$ cat src/rtl/dac_pkg.sv
// dac_pkg: shared definitions for the DAC transmit path.
//   - Bit positions of the two channels inside the 32-bit converter word.
//   - Streaming FSM state encoding and the underrun counter width.
//   - pack_word(): builds the converter word from one ch1/ch2 sample pair.
// Optional build macro: DAC_OFFSET_BINARY_EN. When it is defined, pack_word()
// inverts the MSB of each channel, converting two's complement to offset binary.
package dac_pkg;

    localparam int WORD_W     = 32;
    localparam int CH1_MSB    = 31;
    localparam int CH1_LSB    = 18;
    localparam int CH2_MSB    = 15;
    localparam int CH2_LSB    = 2;
    localparam int CH_W       = CH1_MSB - CH1_LSB + 1;
    localparam int UNDERRUN_W = 16;

    typedef enum logic [1:0] {
        IDLE  = 2'd0,
        PRIME = 2'd1,
        RUN   = 2'd2
    } state_t;

    // The pad bits [17:16] and [1:0] are always zero.
    function automatic logic [WORD_W-1:0] pack_word(input logic [CH_W-1:0] ch1,
                                                    input logic [CH_W-1:0] ch2);
        logic [CH_W-1:0] a;
        logic [CH_W-1:0] b;
        a = ch1;
        b = ch2;
`ifdef DAC_OFFSET_BINARY_EN
        a[CH_W-1] = ~a[CH_W-1];
        b[CH_W-1] = ~b[CH_W-1];
`endif
        pack_word                  = '0;
        pack_word[CH1_MSB:CH1_LSB] = a;
        pack_word[CH2_MSB:CH2_LSB] = b;
    endfunction

endpackage

$ cat src/rtl/sync_fifo.sv
// sync_fifo: single-clock FIFO with a first-word-fall-through head.
// Ports:
//   clk, rst     clock and synchronous active-high reset
//   flush        synchronous clear of pointers and level (wins over push/pop)
//   push, wdata  write one word (caller guarantees !full)
//   pop          drop the head word (caller guarantees !empty)
//   head         word at the read pointer, valid while !empty
//   full, empty  occupancy flags
//   level        current occupancy, 0..DEPTH
// DEPTH must be a power of two (at least 2), so pointers wrap naturally.
module sync_fifo #(
    parameter  int WIDTH = 32,
    parameter  int DEPTH = 8,
    localparam int AW    = $clog2(DEPTH),
    localparam int LW    = AW + 1
) (
    input  logic             clk,
    input  logic             rst,
    input  logic             flush,
    input  logic             push,
    input  logic [WIDTH-1:0] wdata,
    input  logic             pop,
    output logic [WIDTH-1:0] head,
    output logic             full,
    output logic             empty,
    output logic [LW-1:0]    level
);

    logic [WIDTH-1:0] mem [DEPTH];
    logic [AW-1:0]    wr_ptr;
    logic [AW-1:0]    rd_ptr;

    // Storage needs no reset: it is only read while level is non-zero.
    always_ff @(posedge clk) begin
        if (push && !flush && !rst)
            mem[wr_ptr] <= wdata;
    end

    always_ff @(posedge clk) begin
        if (rst || flush) begin
            wr_ptr <= '0;
            rd_ptr <= '0;
            level  <= '0;
        end else begin
            if (push) wr_ptr <= wr_ptr + 1'b1;
            if (pop)  rd_ptr <= rd_ptr + 1'b1;
            case ({push, pop})
                2'b10:   level <= level + 1'b1;
                2'b01:   level <= level - 1'b1;
                default: level <= level;
            endcase
        end
    end

    assign head  = mem[rd_ptr];
    assign full  = (level == LW'(DEPTH));
    assign empty = (level == '0);

endmodule

$ cat src/rtl/dac_interface.sv
// dac_interface: buffers paired DAC samples and streams them as 32-bit
// converter words on an AXI-Stream master.
// Ports:
//   clk_design, rst     clock and synchronous active-high reset
//   en                  stream enable; low flushes everything back to IDLE
//   dac_ch1, dac_ch2    two's complement samples, qualified by sample_valid
//   sample_valid/ready  producer handshake (ready is combinational)
//   mDataAxisTdata/Tvalid/Tready   AXI-Stream master toward the DAC
//   fifo_level          current FIFO occupancy
//   underrun_cnt        saturating count of beats sent with an empty FIFO
// Optional build macro: DAC_OFFSET_BINARY_EN (offset-binary packing, see dac_pkg).
module dac_interface
    import dac_pkg::*;
#(
    parameter  int DATA_W      = 14,
    parameter  int FIFO_DEPTH  = 8,
    parameter  int PRIME_LEVEL = 2,
    localparam int LVL_W       = $clog2(FIFO_DEPTH) + 1
) (
    input  logic                  clk_design,
    input  logic                  rst,
    input  logic                  en,
    input  logic [DATA_W-1:0]     dac_ch1,
    input  logic [DATA_W-1:0]     dac_ch2,
    input  logic                  sample_valid,
    output logic                  sample_ready,
    output logic [WORD_W-1:0]     mDataAxisTdata,
    output logic                  mDataAxisTvalid,
    input  logic                  mDataAxisTready,
    output logic [LVL_W-1:0]      fifo_level,
    output logic [UNDERRUN_W-1:0] underrun_cnt
);

    state_t            state;
    logic              fifo_full;
    logic              fifo_empty;
    logic [WORD_W-1:0] fifo_head;
    logic              push;
    logic              pop;
    logic              flush;
    logic              primed;

    assign sample_ready = en && (state != IDLE) && !fifo_full;
    assign push         = sample_valid && sample_ready;
    assign flush        = !en || (state == IDLE);
    assign primed       = (fifo_level >= LVL_W'(PRIME_LEVEL));

    // Pops happen only when the FSM below loads the head into tdata.
    // tvalid is always 1 in RUN, so tready alone marks a beat there.
    assign pop = en && (((state == PRIME) && primed) ||
                        ((state == RUN) && mDataAxisTready && !fifo_empty));

    sync_fifo #(
        .WIDTH (WORD_W),
        .DEPTH (FIFO_DEPTH)
    ) u_fifo (
        .clk   (clk_design),
        .rst   (rst),
        .flush (flush),
        .push  (push),
        .wdata (pack_word(dac_ch1, dac_ch2)),
        .pop   (pop),
        .head  (fifo_head),
        .full  (fifo_full),
        .empty (fifo_empty),
        .level (fifo_level)
    );

    always_ff @(posedge clk_design) begin
        if (rst) begin
            state           <= IDLE;
            mDataAxisTdata  <= '0;
            mDataAxisTvalid <= 1'b0;
            underrun_cnt    <= '0;
        end else if (!en) begin
            // Underrun history survives an enable drop; only rst clears it.
            state           <= IDLE;
            mDataAxisTdata  <= '0;
            mDataAxisTvalid <= 1'b0;
        end else begin
            case (state)
                IDLE: begin
                    mDataAxisTdata  <= '0;
                    mDataAxisTvalid <= 1'b0;
                    state           <= PRIME;
                end
                PRIME: begin
                    if (primed) begin
                        mDataAxisTdata  <= fifo_head;
                        mDataAxisTvalid <= 1'b1;
                        state           <= RUN;
                    end
                end
                RUN: begin
                    if (mDataAxisTready) begin
                        if (!fifo_empty)
                            mDataAxisTdata <= fifo_head;
                        // Empty: the last word goes out again and is counted.
                        else if (underrun_cnt != {UNDERRUN_W{1'b1}})
                            underrun_cnt <= underrun_cnt + 1'b1;
                    end
                end
                default: begin
                    state           <= IDLE;
                    mDataAxisTdata  <= '0;
                    mDataAxisTvalid <= 1'b0;
                end
            endcase
        end
    end

endmodule

$ cat config.mk
export PLATFORM = asap7
export DESIGN_NAME = dac_interface
export DESIGN_NICKNAME = d
export VERILOG_FILES = /design/src/rtl/dac_pkg.sv /design/src/rtl/sync_fifo.sv /design/src/rtl/dac_interface.sv
export SDC_FILE = /design/constraint.sdc
export NUM_CORES = 1
export LEC_CHECK = 0
export ABC_AREA = 1
export BUFFER_PORTS_ARGS = -buffer_cell BUFx4_ASAP7_75t_R
export CORE_ASPECT_RATIO = 0.7
export CORE_UTILIZATION = 35
export CORNER = WC
export DETAILED_ROUTE_END_ITERATION = 6
export GPL_TIMING_DRIVEN = 0
export HOLD_SLACK_MARGIN = 5.0
export PLACE_DENSITY_LB_ADDON = 0.2
export SETUP_SLACK_MARGIN = 10.0
export SYNTH_ARGS = -nofsm -noshare
export SYNTH_HDL_FRONTEND = slang
export SYNTH_SLANG_ARGS = --single-unit
$ cat constraint.sdc
# times in ps, capacitances in fF
create_clock -name clk_design -period 805 [get_ports clk_design]
set_clock_uncertainty 5 [all_clocks]
set_input_delay 80.5 -clock clk_design [delete_from_list [all_inputs] [get_ports clk_design]]
set_output_delay 80.5 -clock clk_design [all_outputs]
set_load 1 [all_outputs]
$ cat asap7_excerpts/config.mk
# Excerpt of asap7/config.mk
# The design's config.mk overrides what is set with ?=.
export DONT_USE_CELLS          = *x1p*_ASAP7* *xp*_ASAP7*
export DONT_USE_CELLS          += SDF* ICG*
export IO_PLACER_H             ?= M4
export IO_PLACER_V             ?= M5
export MIN_ROUTING_LAYER       ?= M2
export MIN_CLK_ROUTING_LAYER   ?= M4
export MAX_ROUTING_LAYER       ?= M7
$ cat asap7_excerpts/tech.lef
# Excerpt of asap7/lef/asap7_tech_1x_201209.lef
LAYER M1
  TYPE ROUTING ;
  DIRECTION VERTICAL ;
  PITCH 0.036 ;
  WIDTH 0.018 ;
END M1
LAYER M2
  TYPE ROUTING ;
  DIRECTION HORIZONTAL ;
  WIDTH 0.018 ;
  PITCH 0.045 0.036 ;
END M2
LAYER M3
  TYPE ROUTING ;
  DIRECTION VERTICAL ;
  PITCH 0.036 ;
  WIDTH 0.018 ;
END M3
LAYER M4
  TYPE ROUTING ;
  DIRECTION HORIZONTAL ;
  PITCH 0.048 ;
  WIDTH 0.024 ;
END M4
LAYER M5
  TYPE ROUTING ;
  DIRECTION VERTICAL ;
  PITCH 0.048 ;
  WIDTH 0.024 ;
END M5
LAYER M6
  TYPE ROUTING ;
  DIRECTION HORIZONTAL ;
  PITCH 0.064 ;
  WIDTH 0.032 ;
END M6
LAYER M7
  TYPE ROUTING ;
  DIRECTION VERTICAL ;
  PITCH 0.064 ;
  WIDTH 0.032 ;
  TYPE ROUTING ;
  DIRECTION VERTICAL ;
END M7
# Excerpt of asap7/lef/asap7sc7p5t_28_R_1x_220121a.lef
SITE asap7sc7p5t
  CLASS CORE ;
  SIZE 0.054 BY 0.270 ;
END asap7sc7p5t
$ cat asap7_excerpts/setRC.tcl
# Excerpt of asap7/setRC.tcl
# kohm/um and fF/um, for estimates until the routed wires are extracted.
set_layer_rc -layer M2 -resistance 4.62311E-02 -capacitance 1.84542E-01
set_layer_rc -layer M3 -resistance 3.63251E-02 -capacitance 1.53955E-01
set_layer_rc -layer M4 -resistance 2.03083E-02 -capacitance 1.89434E-01
set_layer_rc -layer M5 -resistance 1.93005E-02 -capacitance 1.71593E-01
set_layer_rc -layer M6 -resistance 1.18619E-02 -capacitance 1.76146E-01
set_layer_rc -layer M7 -resistance 1.25311E-02 -capacitance 1.47030E-01
set_wire_rc -signal -resistance 3.23151E-02 -capacitance 1.73323E-01
set_wire_rc -clock -resistance 5.13971E-02 -capacitance 1.44549E-01
$ cat asap7_excerpts/cells.lib
/* An excerpt, not the whole library; the values are those that the flow read. It holds, for a
   selection of cell families, the type with the most total area after synthesis of the first run.
   It also covers part of the worst setup path after layout of the first run. Some of that path's
   arcs have their delay table, with only the index points near the path's slews and loads. Where
   several tables fit an arc's edges, the slowest sets its delay; tables that set no delay on this
   path are left out. Units and nominal conditions, the same in each file, are given once. Other
   cells, attributes and tables are omitted. */
/* asap7/lib/NLDM/asap7sc7p5t_AO_RVT_SS_nldm_211120.lib.gz */
library (asap7sc7p5t_AO_RVT_SS_nldm_211120) {
  delay_model : table_lookup;
  capacitive_load_unit (1,ff);
  leakage_power_unit : "1pW";
  time_unit : "1ps";
  voltage_unit : "1V";
  nom_temperature : 100;
  nom_voltage : 0.63;
  operating_conditions (PVT_0P63V_100C) {
    process : 1;
    temperature : 100;
    voltage : 0.63;
  }
  lu_table_template (delay_template_7x7_x1) {
    variable_1 : input_net_transition;
    variable_2 : total_output_net_capacitance;
  }
  cell (AO21x1_ASAP7_75t_R) {
    area : 0.08748;
    leakage_power () {
      value : 1595.57;
    }
    pin (Y) {
      direction : output;
      function : "(A1 * A2) + (B)";
    }
    pin (A1) {
      direction : input;
      capacitance : 0.514506;
    }
    pin (A2) {
      direction : input;
      capacitance : 0.528252;
    }
    pin (B) {
      direction : input;
      capacitance : 0.529141;
    }
  }
  cell (AOI21x1_ASAP7_75t_R) {
    area : 0.11664;
    pin (Y) {
      direction : output;
      function : "(!A1 * !B) + (!A2 * !B)";
      timing () {
        related_pin : "B";
        timing_sense : negative_unate;
        timing_type : combinational;
        when : "(A1 * !A2)";
        cell_fall (delay_template_7x7_x1) {
          index_1 ("20, 40");
          index_2 ("0.36, 0.72, 1.44, 2.88");
          values ( \
            "12.3471, 14.2213, 17.3243, 22.6154", \
            "16.5252, 19.1656, 23.3249, 30.1635" \
          );
        }
      }
    }
    pin (A1) {
      direction : input;
      capacitance : 1.02945;
    }
    pin (A2) {
      direction : input;
      capacitance : 0.885352;
    }
    pin (B) {
      direction : input;
      capacitance : 1.06635;
    }
  }
}
/* asap7/lib/NLDM/asap7sc7p5t_INVBUF_RVT_SS_nldm_220122.lib.gz */
library (asap7sc7p5t_INVBUF_RVT_SS_nldm_211120) {
  lu_table_template (delay_template_7x7_x1) {
    variable_1 : input_net_transition;
    variable_2 : total_output_net_capacitance;
  }
  cell (INVx2_ASAP7_75t_R) {
    area : 0.05832;
    pin (Y) {
      direction : output;
      function : "!A";
      timing () {
        related_pin : "A";
        timing_sense : negative_unate;
        timing_type : combinational;
        cell_fall (delay_template_7x7_x1) {
          index_1 ("160, 320");
          index_2 ("2.88, 5.76, 11.52");
          values ( \
            "42.288, 59.2652, 84.1483", \
            "57.5085, 81.2322, 115.708" \
          );
        }
      }
    }
    pin (A) {
      direction : input;
      capacitance : 1.10936;
    }
  }
}
/* asap7/lib/NLDM/asap7sc7p5t_OA_RVT_SS_nldm_211120.lib.gz */
library (asap7sc7p5t_OA_RVT_SS_nldm_211120) {
  cell (OAI21x1_ASAP7_75t_R) {
    area : 0.11664;
    leakage_power () {
      value : 1909.21;
    }
    pin (Y) {
      direction : output;
      function : "(!A1 * !A2) + (!B)";
    }
    pin (A1) {
      direction : input;
      capacitance : 1.02824;
    }
    pin (A2) {
      direction : input;
      capacitance : 0.874367;
    }
    pin (B) {
      direction : input;
      capacitance : 1.16756;
    }
  }
}
/* asap7/lib/NLDM/asap7sc7p5t_SEQ_RVT_SS_nldm_220123.lib */
library (asap7sc7p5t_SEQ_RVT_SS_nldm_220123) {
  cell (DFFHQNx1_ASAP7_75t_R) {
    area : 0.2916;
    leakage_power () {
      value : 3148.24;
    }
    pin (QN) {
      direction : output;
      function : "IQN";
    }
    pin (CLK) {
      direction : input;
      capacitance : 0.446638;
    }
    pin (D) {
      direction : input;
      capacitance : 0.524726;
    }
    ff (IQN,IQNN) {
      clocked_on : "CLK";
      next_state : "!D";
    }
  }
}
/* asap7/lib/NLDM/asap7sc7p5t_SIMPLE_RVT_SS_nldm_211120.lib.gz */
library (asap7sc7p5t_SIMPLE_RVT_SS_nldm_211120) {
  lu_table_template (delay_template_7x7_x1) {
    variable_1 : input_net_transition;
    variable_2 : total_output_net_capacitance;
  }
  cell (NAND2x1_ASAP7_75t_R) {
    area : 0.08748;
    leakage_power () {
      value : 1019.9;
    }
    pin (Y) {
      direction : output;
      function : "(!A) + (!B)";
    }
    pin (A) {
      direction : input;
      capacitance : 0.924899;
    }
    pin (B) {
      direction : input;
      capacitance : 0.924444;
    }
  }
  cell (NOR2x1_ASAP7_75t_R) {
    area : 0.08748;
    leakage_power () {
      value : 1352.53;
    }
    pin (Y) {
      direction : output;
      function : "(!A * !B)";
    }
    pin (A) {
      direction : input;
      capacitance : 0.940205;
    }
    pin (B) {
      direction : input;
      capacitance : 0.955654;
    }
  }
  cell (NOR2x2_ASAP7_75t_R) {
    area : 0.1458;
    pin (Y) {
      direction : output;
      function : "(!A * !B)";
      timing () {
        related_pin : "B";
        timing_sense : negative_unate;
        timing_type : combinational;
        cell_fall (delay_template_7x7_x1) {
          index_1 ("40, 80");
          index_2 ("1.44, 2.88");
          values ( \
            "20.764, 25.9905", \
            "28.0662, 35.3628" \
          );
        }
      }
    }
    pin (A) {
      direction : input;
      capacitance : 1.81013;
    }
    pin (B) {
      direction : input;
      capacitance : 1.92722;
    }
  }
  cell (XNOR2x2_ASAP7_75t_R) {
    area : 0.16038;
    pin (Y) {
      direction : output;
      function : "(A * B) + (!A * !B)";
      timing () {
        related_pin : "B";
        timing_sense : negative_unate;
        timing_type : combinational;
        when : "!A";
        cell_fall (delay_template_7x7_x1) {
          index_1 ("40, 80");
          index_2 ("1.44, 2.88, 5.76");
          values ( \
            "61.3654, 66.9726, 76.0082", \
            "69.093, 74.6678, 83.7015" \
          );
        }
      }
    }
    pin (A) {
      direction : input;
      capacitance : 0.902191;
    }
    pin (B) {
      direction : input;
      capacitance : 0.858791;
    }
  }
}
### After elaboration in Yosys (flattened, before gate mapping)

Memory sizes are Yosys's and may differ from the RTL's. A register that Yosys moved wholly into a read port is not among the register bits.
Cells that the tools add are included.

* add/sub/neg operators: 5
* magnitude comparators: 1
* equality and inequality tests: 9
* mux-type cells: 13
* bitwise operators: 2
* reduce and logical (&&, ||, !) cells: 25

Operators by type and width (number)
* 2-to-1 mux 32 bit: 3
* one-hot mux 32 bit (2 select lines): 1
* adder 16 x 1 -> 16 bit (second input constant): 1
* inequality test 16 bit (second input constant): 1
* logical AND 1 bit: 9
* one-hot mux 4 bit (2 select lines): 1
* adder 3 x 1 -> 3 bit (second input constant): 2
* 2-to-1 mux 3 bit: 2
* inequality test 2 bit (second input constant): 3
* one-hot mux 2 bit (3 select lines): 1
* zero test 1 bit: 5
* AND reduction 5 bit: 1
* adder 4 x 1 -> 4 bit (second input constant): 1
* equality test 2 x 1 -> 1 bit (second input constant): 2
* equality test 2 bit (second input constant): 2
* equality test 4 bit (second input constant): 1
* greater-or-equal comparator 4 x 2 -> 1 bit (second input constant): 1
* zero test 4 bit: 1
* nonzero test 2 bit: 2
* subtractor 4 x 1 -> 4 bit (second input constant): 1
* logical OR 1 bit: 3
* 2-to-1 mux 1 bit: 3
* AND reduction 3 bit: 1
* zero test 2 bit: 1
* 5 further kinds: 6

* register bits after elaboration: 61
* bits in writable memories: 224
* input port bits: 33
* output and inout port bits: 54
* memories kept: 1

Memories
* u_fifo.mem: words 8, width 28, read ports 1, clocked after Yosys merged registers in 1, wr ports 1, line sync_fifo.sv:29 `logic [WIDTH-1:0] mem [DEPTH];`

### Logic depth before layout (Yosys ltp)

Gate-level depths: netlist of the first run.

* depth in word-level cells: 8
* mapped depth: 12
* mapped depth without buffers: 12

### By module

A second synthesis of the first run with hierarchy kept.

* cells, all modules: 1907
* area total of the unflattened synthesis: 236.983 um^2

By module, submodules not included
* sync_fifo: instances 1, cells an instance 1485, area an instance 189.598 um^2
* dac_interface: instances 1, cells an instance 422, area an instance 47.385 um^2

### Worst setup path after synthesis of the first run

Ideal clock, no wire load.

* kind: reg2reg
* start: reg u_fifo.level[0]
* end: reg u_fifo.level[2]
* arrival time: 534.3 ps
* setup slack: 235.9 ps
* cell stages (with the launch flop): 12
* path through: DFFHQNx1 NAND2x2 NOR2x2 AOI211x1 INVx2 NAND2x1 INVx1 FAx1 XNOR2x2 NOR2x1 AOI21x1 AOI21x1

* longest elaborated chain between the ends: 7
* elaborated cells on any way between the ends: 17
* classes of those cells: add/sub: 2; order compare: 1; eq/ne: 3; mux: 1; reduce/logical: 10

RTL lines
* start, declared: line sync_fifo.sv:26 `output logic [LW-1:0] level`
* start signal, assigned: line sync_fifo.sv:48 `2'b10: level <= level + 1'b1;`
* start signal, assigned: line sync_fifo.sv:49 `2'b01: level <= level - 1'b1;`
* start signal, assigned: line sync_fifo.sv:50 `default: level <= level;`
* parallel branches: the longest is 7 deep, another holds greater-or-equal comparator 4 x 2 -> 1 bit

Several ways; the timed one is not identified.
A chain may end at the register's enable or synchronous reset.

### Final worst setup path of the first run

Ends and elaborated chain as after synthesis.

### The excerpt's cells in the synthesized netlist of the first run

Cells by type
* DFFHQNx1: number 283, total area 82.523 um^2
* AO21x1: number 264, total area 23.095 um^2
* OAI21x1: number 176, total area 20.529 um^2
* NAND2x1: number 175, total area 15.309 um^2
* AOI21x1: number 74, total area 8.631 um^2
* NOR2x1: number 91, total area 7.961 um^2
* NOR2x2: number 2, total area 0.292 um^2
* INVx2: number 3, total area 0.175 um^2
* XNOR2x2: number 1, total area 0.160 um^2
* other types (22): number 433, total area 40.430 um^2
* total: number 1502, total area 199.104 um^2

### Cell delays on the worst setup path of the routed design of the first run

Loads are pin plus wire capacitance. Wire resistance can move a delay away from a plain table lookup.

* kind: reg2reg
* launch clock arrival: 122.7 ps

Arcs
* DFFHQNx1: arc CLK->QN, edge in and out rise->fall, wire delay to the input 0.0 ps, input slew 23.6 ps, fanout 3, load capacitance 3.44 fF, arc delay 100.6 ps, arrival at the output 223.2 ps
* NAND2x2: arc A->Y, edge in and out fall->rise, wire delay to the input 0.3 ps, input slew 61.2 ps, fanout 2, load capacitance 3.11 fF, arc delay 39.2 ps, arrival at the output 262.8 ps
* NOR2x2: arc B->Y, edge in and out rise->fall, wire delay to the input 0.2 ps, input slew 43.2 ps, fanout 3, load capacitance 2.59 fF, arc delay 25.6 ps, arrival at the output 288.6 ps
* AOI211x1: arc A1->Y, edge in and out fall->rise, wire delay to the input 0.2 ps, input slew 24.8 ps, fanout 9, load capacitance 9.89 fF, arc delay 109.8 ps, arrival at the output 398.6 ps
* INVx2: arc A->Y, edge in and out rise->fall, wire delay to the input 2.5 ps, input slew 228.8 ps, fanout 5, load capacitance 5.58 fF, arc delay 67.1 ps, arrival at the output 468.2 ps
* NAND2x1: arc A->Y, edge in and out fall->rise, wire delay to the input 0.3 ps, input slew 79.1 ps, fanout 2, load capacitance 1.68 fF, arc delay 45.8 ps, arrival at the output 514.2 ps
* INVx1: arc A->Y, edge in and out rise->fall, wire delay to the input 0.2 ps, input slew 49.9 ps, fanout 2, load capacitance 2.48 fF, arc delay 32.3 ps, arrival at the output 546.6 ps
* FAx1: arc CI->CON, edge in and out fall->rise, wire delay to the input 0.2 ps, input slew 36.5 ps, fanout 1, load capacitance 0.90 fF, arc delay 39.5 ps, arrival at the output 586.3 ps
* XNOR2x2: arc B->Y, edge in and out rise->fall, wire delay to the input 0.1 ps, input slew 66.5 ps, fanout 2, load capacitance 2.08 fF, arc delay 68.9 ps, arrival at the output 655.2 ps
* NOR2x1: arc A->Y, edge in and out fall->rise, wire delay to the input 0.1 ps, input slew 23.2 ps, fanout 1, load capacitance 1.11 fF, arc delay 21.7 ps, arrival at the output 677.0 ps
* AOI21x1: arc B->Y, edge in and out rise->fall, wire delay to the input 0.0 ps, input slew 33.3 ps, fanout 1, load capacitance 1.14 fF, arc delay 19.7 ps, arrival at the output 696.7 ps
* AOI21x1: arc A1->Y, edge in and out fall->rise, wire delay to the input 0.1 ps, input slew 23.2 ps, fanout 1, load capacitance 0.55 fF, arc delay 17.4 ps, arrival at the output 714.2 ps

* arrival time: 714.2 ps
* data required time: 902.1 ps
* setup slack: 187.9 ps

==> results of run 1 <==
power groups by stage:
stage | logic (mW) | registers, mW | clock network [mW]
2_1_floorplan | 0.0438 | 0.362 | 0
3_5_place_dp | 0.0516 | 0.363 | 0
4_1_cts | 0.0518 | 0.353 | 0.238
5_1_grt | 0.0549 | 0.353 | 0.249
6_report | 0.0522 | 0.352 | 0.234
3_3_place_gp | 0.0515 | 0.363 | 0
sequential cells by signal, indices dropped and copies added, names as in the netlist, named ones only:
name             cells
state                1
mDataAxisTdata      28
u_fifo.rd_ptr        3
u_fifo.level         4
mDataAxisTvalid      1
u_fifo.wr_ptr        3
u_fifo.mem         224
underrun_cnt        16
worst max-delay path, stage by stage, from the launching register on:
cell	delay (ps)
DFFHQNx1_ASAP7_75t_R	101
NAND2x2_ASAP7_75t_R	39
NOR2x2_ASAP7_75t_R	26
AOI211x1_ASAP7_75t_R	110
INVx2_ASAP7_75t_R	67
NAND2x1_ASAP7_75t_R	46
INVx1_ASAP7_75t_R	32
FAx1_ASAP7_75t_R	39
XNOR2x2_ASAP7_75t_R	69
NOR2x1_ASAP7_75t_R	22
AOI21x1_ASAP7_75t_R	20
AOI21x1_ASAP7_75t_R	17
cell usage in the layout (no fill, tap or decap), types with 4 or more instances in the layout:
cell / count
AO21x1_ASAP7_75t_R: 264
TIELOx1_ASAP7_75t_R: 4
XOR2x2_ASAP7_75t_R: 11
OR4x1_ASAP7_75t_R: 29
AOI21x1_ASAP7_75t_R: 74
AND3x1_ASAP7_75t_R: 9
INVx1_ASAP7_75t_R: 98
BUFx12f_ASAP7_75t_R: 19
BUFx4f_ASAP7_75t_R: 5
AND2x2_ASAP7_75t_R: 33
BUFx4_ASAP7_75t_R: 53
NOR2x1_ASAP7_75t_R: 91
BUFx16f_ASAP7_75t_R: 14
NAND2x1_ASAP7_75t_R: 175
AOI211x1_ASAP7_75t_R: 4
NOR3x1_ASAP7_75t_R: 4
NAND2x2_ASAP7_75t_R: 6
AO21x2_ASAP7_75t_R: 20
INVx3_ASAP7_75t_R: 4
BUFx6f_ASAP7_75t_R: 15
OAI21x1_ASAP7_75t_R: 176
BUFx2_ASAP7_75t_R: 108
DFFHQNx1_ASAP7_75t_R: 283
BUFx3_ASAP7_75t_R: 8
AND2x4_ASAP7_75t_R: 5
OA21x2_ASAP7_75t_R: 62
worst min-delay path by stage:
stage,start,end,slack (ps)
final,dac_ch2[1],u_fifo.mem[4][1],10
after global routing,dac_ch1[4],u_fifo.mem[7][18],6
after CTS,dac_ch2[2],u_fifo.mem[7][2],6
after detailed placement,u_fifo.mem[7][23],u_fifo.mem[7][23],70
after global placement,u_fifo.mem[3][17],u_fifo.mem[3][17],69
after floorplan,u_fifo.mem[7][25],u_fifo.mem[7][25],68
routing by layer:
metal | global-route usage [%] | part of all wire (%) | routed length, µm | vias to the layer above
M7 | 0 | 0 | 0 | -
M6 | 0 | 0.021 | 1 | 0
M5 | 1.39 | 2.5 | 115 | 2
M4 | 1.52 | 5.5 | 255 | 101
M3 | 15.2 | 44 | 2040 | 535
M2 | 22.4 | 48 | 2250 | 7256
M1 | - | - | - | 5115
final cells by class:
class                      count  area, µm²
sequential                   283       82.5
clock buffer                  24       5.92
tap                          183       5.34
buffer                       140       15.1
timing repair buffer          63       6.14
tie                            4      0.175
inverter                     102       4.53
clock inverter                 4      0.321
fill                        2801        344
multi-input combinational    976       96.9
cell families after synthesis:
family / share of synthesized area (%)
compound gates: 30.8
xor+xnor: 0.967
fa+ha+maj: 0.103
buf+inv: 9.86
flops: 41.4
other cells: 0.0220
simple gates: 16.8
==> results.toml, run 1 <==
[outcome]
run_status = "finished clean"

[worst_setup_path]
worstSetupPathType = "flop to flop"
reg2reg_end = "u_fifo.level[2]"
path_max_fanout = 9
crit_end = "u_fifo.level[2]"
crit_required_ps = 902
critical_path.reg2reg.startpoint = "u_fifo.level[0]"
worst_setup_path_end_kind = "flop"
cp_data_arrival_time_ps = 714
reg2reg_slack_ps = 188
critical_path.startpoint_type = "flop"
setup.worst_path.start = "u_fifo.level[0]"
ff2ff_path_depth = 11

[clocking]
cts.path.max_buffers = 3
clkTransAtPathRegs_ps = 24
cts-resized-gates = 0
ctsHtreeMaxLevel = 1
cts_tree = "built"
root_buffer = "BUFx8_ASAP7_75t_R"
clock_sinks = 283
post_cts.repair.setup_buffers = 0
cts_inserted_buffers = 17
insertion_delay_ps = 124
cts.hold.buffers_added = 1

[sta]
endpoints_failing_setup = 0
drv_slew = 0
timing_hold_violations_final = 0
worst-slew-pin-transition_ps = 229
worst_slew_margin_relative_to_its_limit_pct = 28.5
fin_tns_setup_ps = 0
min_period_ps = 617
grt_setup_unrepaired = "no"
worst_hold_slack_ps = 10.1
fmaxAchievable_ghz = 1.62
final_min_period_over_clock_period_pct = 76.7
final_critical_path_setup_slack_ps = 188

[die]
start_util_pct = 35.5
chipWidth_um = 30.5
pin_count = 87
core_um2 = 561
core.rowCount = 73
die_height_um = 22.0
die-area_um2 = 670

[pwr]
switching_power_mw = 0.147
share_clk_of_total_power_pct = 36.7
power_density_over_the_cells_mw_per_mm2 = 2940
p_int_mw = 0.489
report.power.total_mw = 0.639
sw_frac_of_total_pct = 22.9
p_leak_nw = 3190
irDropWorstVdd_mv = 1.18
seq_power_share_pct = 55.1
power_frac_comb_pct = 8.2

[placement]
place.detailed.instances = 1741
dpl.hpwl_um = 3380
gp_routability_congestion = 0.561
post_placement_worst_setup_slack_ps = 174
placed_inst_area_um2 = 210
io_buffers = 53

[global_route]
pin_count_of_the_biggest_net_entering_global_routing = 24
vias_in_the_first_global_route = 11800
grt-ovfl-total = 0
globalRouteTotalUtil_pct = 8.28
global_route_wire_length_before_repair_um = 6900

[detailed_routing]
detailedRoute.firstPassIterationCount = 4
route.detailed.wl_per_inst_um = 2.62
routed_via_density = 7.31
routed_wl_um = 4660
starting_drt_drc_count = 229
ant_nets = 0
routed-via-count = 13000
number_of_design_rule_violations_left_after_detail_routing = 0

[min_path]
holdPathStages = 2
hp-class = "primary input to flop"

[logic_synthesis]
synth.area.top_cells = "DFFHQNx1_ASAP7_75t_R (41%), AO21x1_ASAP7_75t_R (12%), OAI21x1_ASAP7_75t_R (10%), NAND2x1_ASAP7_75t_R (7.7%), AOI21x1_ASAP7_75t_R (4.3%)"
post_synth_inst_count = 1502
yosys.cell_types.count = 31
synth-async-reset-ratio_pct = 0
library_cell_occupying_the_most_area_in_the_post_synthesis_netlist = "DFFHQNx1_ASAP7_75t_R"
synth_largest_type_area_fraction_pct = 41.4
per_instance_average_area_after_synthesis_um2 = 0.133
synth_top_cells_by_count = "DFFHQNx1_ASAP7_75t_R (283), AO21x1_ASAP7_75t_R (264), OAI21x1_ASAP7_75t_R (176)"
yosys_warnings = 1
postSynthRegisterBits = 283
ys_dominant_reg_cell = "DFFHQNx1_ASAP7_75t_R"
synthMostInstantiatedCell = "DFFHQNx1_ASAP7_75t_R"
post_synth_instance_area_um2 = 199
portion_of_the_post_synthesis_area_used_by_sequential_elements_pct = 41.4

[run]
timing.max_cap.violations = 0

[layout]
non_filler_cells_final = 1779
area_growth_pct = 8.96
stdcell_area_um2 = 217
n_antenna_cell = 0
design.final.nets = 1621
finish.utilization_pct = 38.7
drive_above_1_share_pct = 23.7
Note: power is estimated with default switching activity, not from simulation.
==> inputs of run 2 (changes only) <==
clock period = 572 ps   (was 805 ps; I/O delays follow)
==> results.toml, run 2 (same netlist as run 1, synthesis figures left out) <==
[clocking]
root_buffer = "BUFx8_ASAP7_75t_R"
ctsHtreeMaxLevel = 1
cts.path.max_buffers = 3
clkTransAtPathRegs_ps = 26
insertion_delay_ps = 127
cts_inserted_buffers = 17
cts_tree = "built"
clock_sinks = 283
cts-resized-gates = 0

[layout]
non_filler_cells_final = 1802
area_growth_pct = 10.0
drive_above_1_share_pct = 24.8
largest_reg_flops = 224
most_common_cell_after_layout_fill_and_taps_aside = "DFFHQNx1_ASAP7_75t_R"
registers.top_by_ff_count = "u_fifo.mem"
layout_common_cells = "DFFHQNx1_ASAP7_75t_R (283), AO21x1_ASAP7_75t_R (264), OAI21x1_ASAP7_75t_R (176)"
n_antenna_cell = 0
design.final.nets = 1644
biggestRegsByFlops = "u_fifo.mem x224, mDataAxisTdata x28, underrun_cnt x16"

[detailed_routing]
routed_wl_um = 4660
routed-via-count = 13100
ant_nets = 0
detailedRoute.firstPassIterationCount = 4
route.detailed.wl_per_inst_um = 2.58
starting_drt_drc_count = 217
number_of_design_rule_violations_left_after_detail_routing = 0
routed_via_density = 7.29

[placement]
gp_routability_congestion = 0.562
dpl.hpwl_um = 3380
io_buffers = 53
place.detailed.instances = 1741

[sta]
drv_slew = 0
worst_slew_margin_relative_to_its_limit_pct = 34.0
endpoints_failing_setup = 0
final_min_period_over_clock_period_pct = 92.3
min_period_ps = 528
fmaxAchievable_ghz = 1.89
worst-slew-pin-transition_ps = 211
worst_hold_slack_ps = 8.79
timing_hold_violations_final = 0
grt_setup_unrepaired = "no"

[pwr]
power_density_over_the_cells_mw_per_mm2 = 4150
irDropWorstVdd_mv = 2.76
sw_frac_of_total_pct = 23.1
report.power.total_mw = 0.910
power_frac_comb_pct = 8.2
p_leak_nw = 3220
seq_power_share_pct = 54.4
p_int_mw = 0.697
share_clk_of_total_power_pct = 37.4
switching_power_mw = 0.210

[worst_setup_path]
reg2reg_end = "mDataAxisTdata[24]"
worst_setup_path_end_kind = "flop"
reg2reg_slack_ps = 44
crit_end = "mDataAxisTdata[24]"
setup.worst_path.start = "u_fifo.level[2]"
path_max_fanout = 10
cp_data_arrival_time_ps = 622
crit_required_ps = 666
critical_path.startpoint_type = "flop"
ff2ff_path_depth = 8
critical_path.reg2reg.startpoint = "u_fifo.level[2]"
worstSetupPathType = "flop to flop"

[die]
die-area_um2 = 670
core_um2 = 561
start_util_pct = 35.5
die_height_um = 22.0
core.rowCount = 73
chipWidth_um = 30.5
pin_count = 87

[min_path]
hp-class = "primary input to flop"
timing.hold.worst.start = "dac_ch2[2]"

[global_route]
grt-ovfl-total = 0
globalRouteTotalUtil_pct = 8.35
vias_in_the_first_global_route = 12000
pin_count_of_the_biggest_net_entering_global_routing = 24
global_route_wire_length_before_repair_um = 6980

[outcome]
run_status = "finished clean"

[run]
timing.max_cap.violations = 0
## run 2: changes by cell type in the layout (fill, tap and decap cells not counted), sizes merged
cell,before,now
CKINVDC,0,1
INV,106,104
BUF,227,251
## run 2: layout make-up
class,instances,area [µm²]
Buffer,140,15.1
Clock buffer,25,6.12
Clock inverter,3,0.569
Fill cell,2735,342
Inverter,102,4.55
Multi-Input combinational cell,976,96.9
Sequential cell,283,82.5
Tap cell,183,5.34
Tie cell,4,0.175
Timing Repair Buffer,86,7.81
## run 2: how the worst min path moves through the flow
stage,slack [ps],end,cells past startpoint
after floorplan,68,u_fifo.mem[7][25],1
after global placement,69,u_fifo.mem[3][17],1
after detailed placement,70,u_fifo.mem[3][1],1
after CTS,5,u_fifo.mem[1][2],3
after global routing,5,u_fifo.mem[4][2],3
final,9,u_fifo.mem[1][2],3
## run 2: metrics by stage
| stage | area [µm²] | setup slack (ps) | setup TNS [ps] | util (%) |
|---|---|---|---|---|
| floorplan | 199 | 15.5 | 0 | - |
| global placement | 210 | -30.1 | -30.1 | 37.4 |
| detailed placement | 210 | -31.1 | -31.1 | 37.4 |
| CTS | 219 | 41.4 | 0 | 39.0 |
| global route | 219 | 14.6 | 0 | 39.1 |
| finish | 219 | 43.9 | 0 | 39.1 |
## run 2: worst max-delay path: stages, from the launching register on
cell and delay (ps):
DFFHQNx1_ASAP7_75t_R 107, NAND2x1_ASAP7_75t_R 44, NOR2x1_ASAP7_75t_R 30, INVx1_ASAP7_75t_R 33, NAND2x1_ASAP7_75t_R 28, NAND2x1_ASAP7_75t_R 84
BUFx2_ASAP7_75t_R 84, OA21x2_ASAP7_75t_R 44, OA21x2_ASAP7_75t_R 31
## run 2: timing repair
item / CTS / global route
endpoints found under the hold margin: 224 / 4
setup buffers: 2 / 0
hold buffers: 29 / 2
setup endpoints to repair: 1 / 0
## run 2: power by group through the flow
stage / Sequential (mW) / Combinational, mW / Clock [mW]
floorplan: 0.510 / 0.0608 / 0
global placement: 0.511 / 0.0715 / 0
detailed placement: 0.511 / 0.0718 / 0
CTS: 0.496 / 0.0748 / 0.345
global route: 0.496 / 0.0786 / 0.359
finish: 0.495 / 0.0742 / 0.341
## run 2: routing by layer
layer	vias to the layer above	share of wire, %	wire (µm)	global-route usage, %
M2	7393	48	2250	22.7
M5	0	2.1	98	1.11
M7	-	0	0	0
M3	481	44	2060	15.5
M6	0	0	0	0
M1	5161	-	-	-
M4	97	5.3	245	1.33
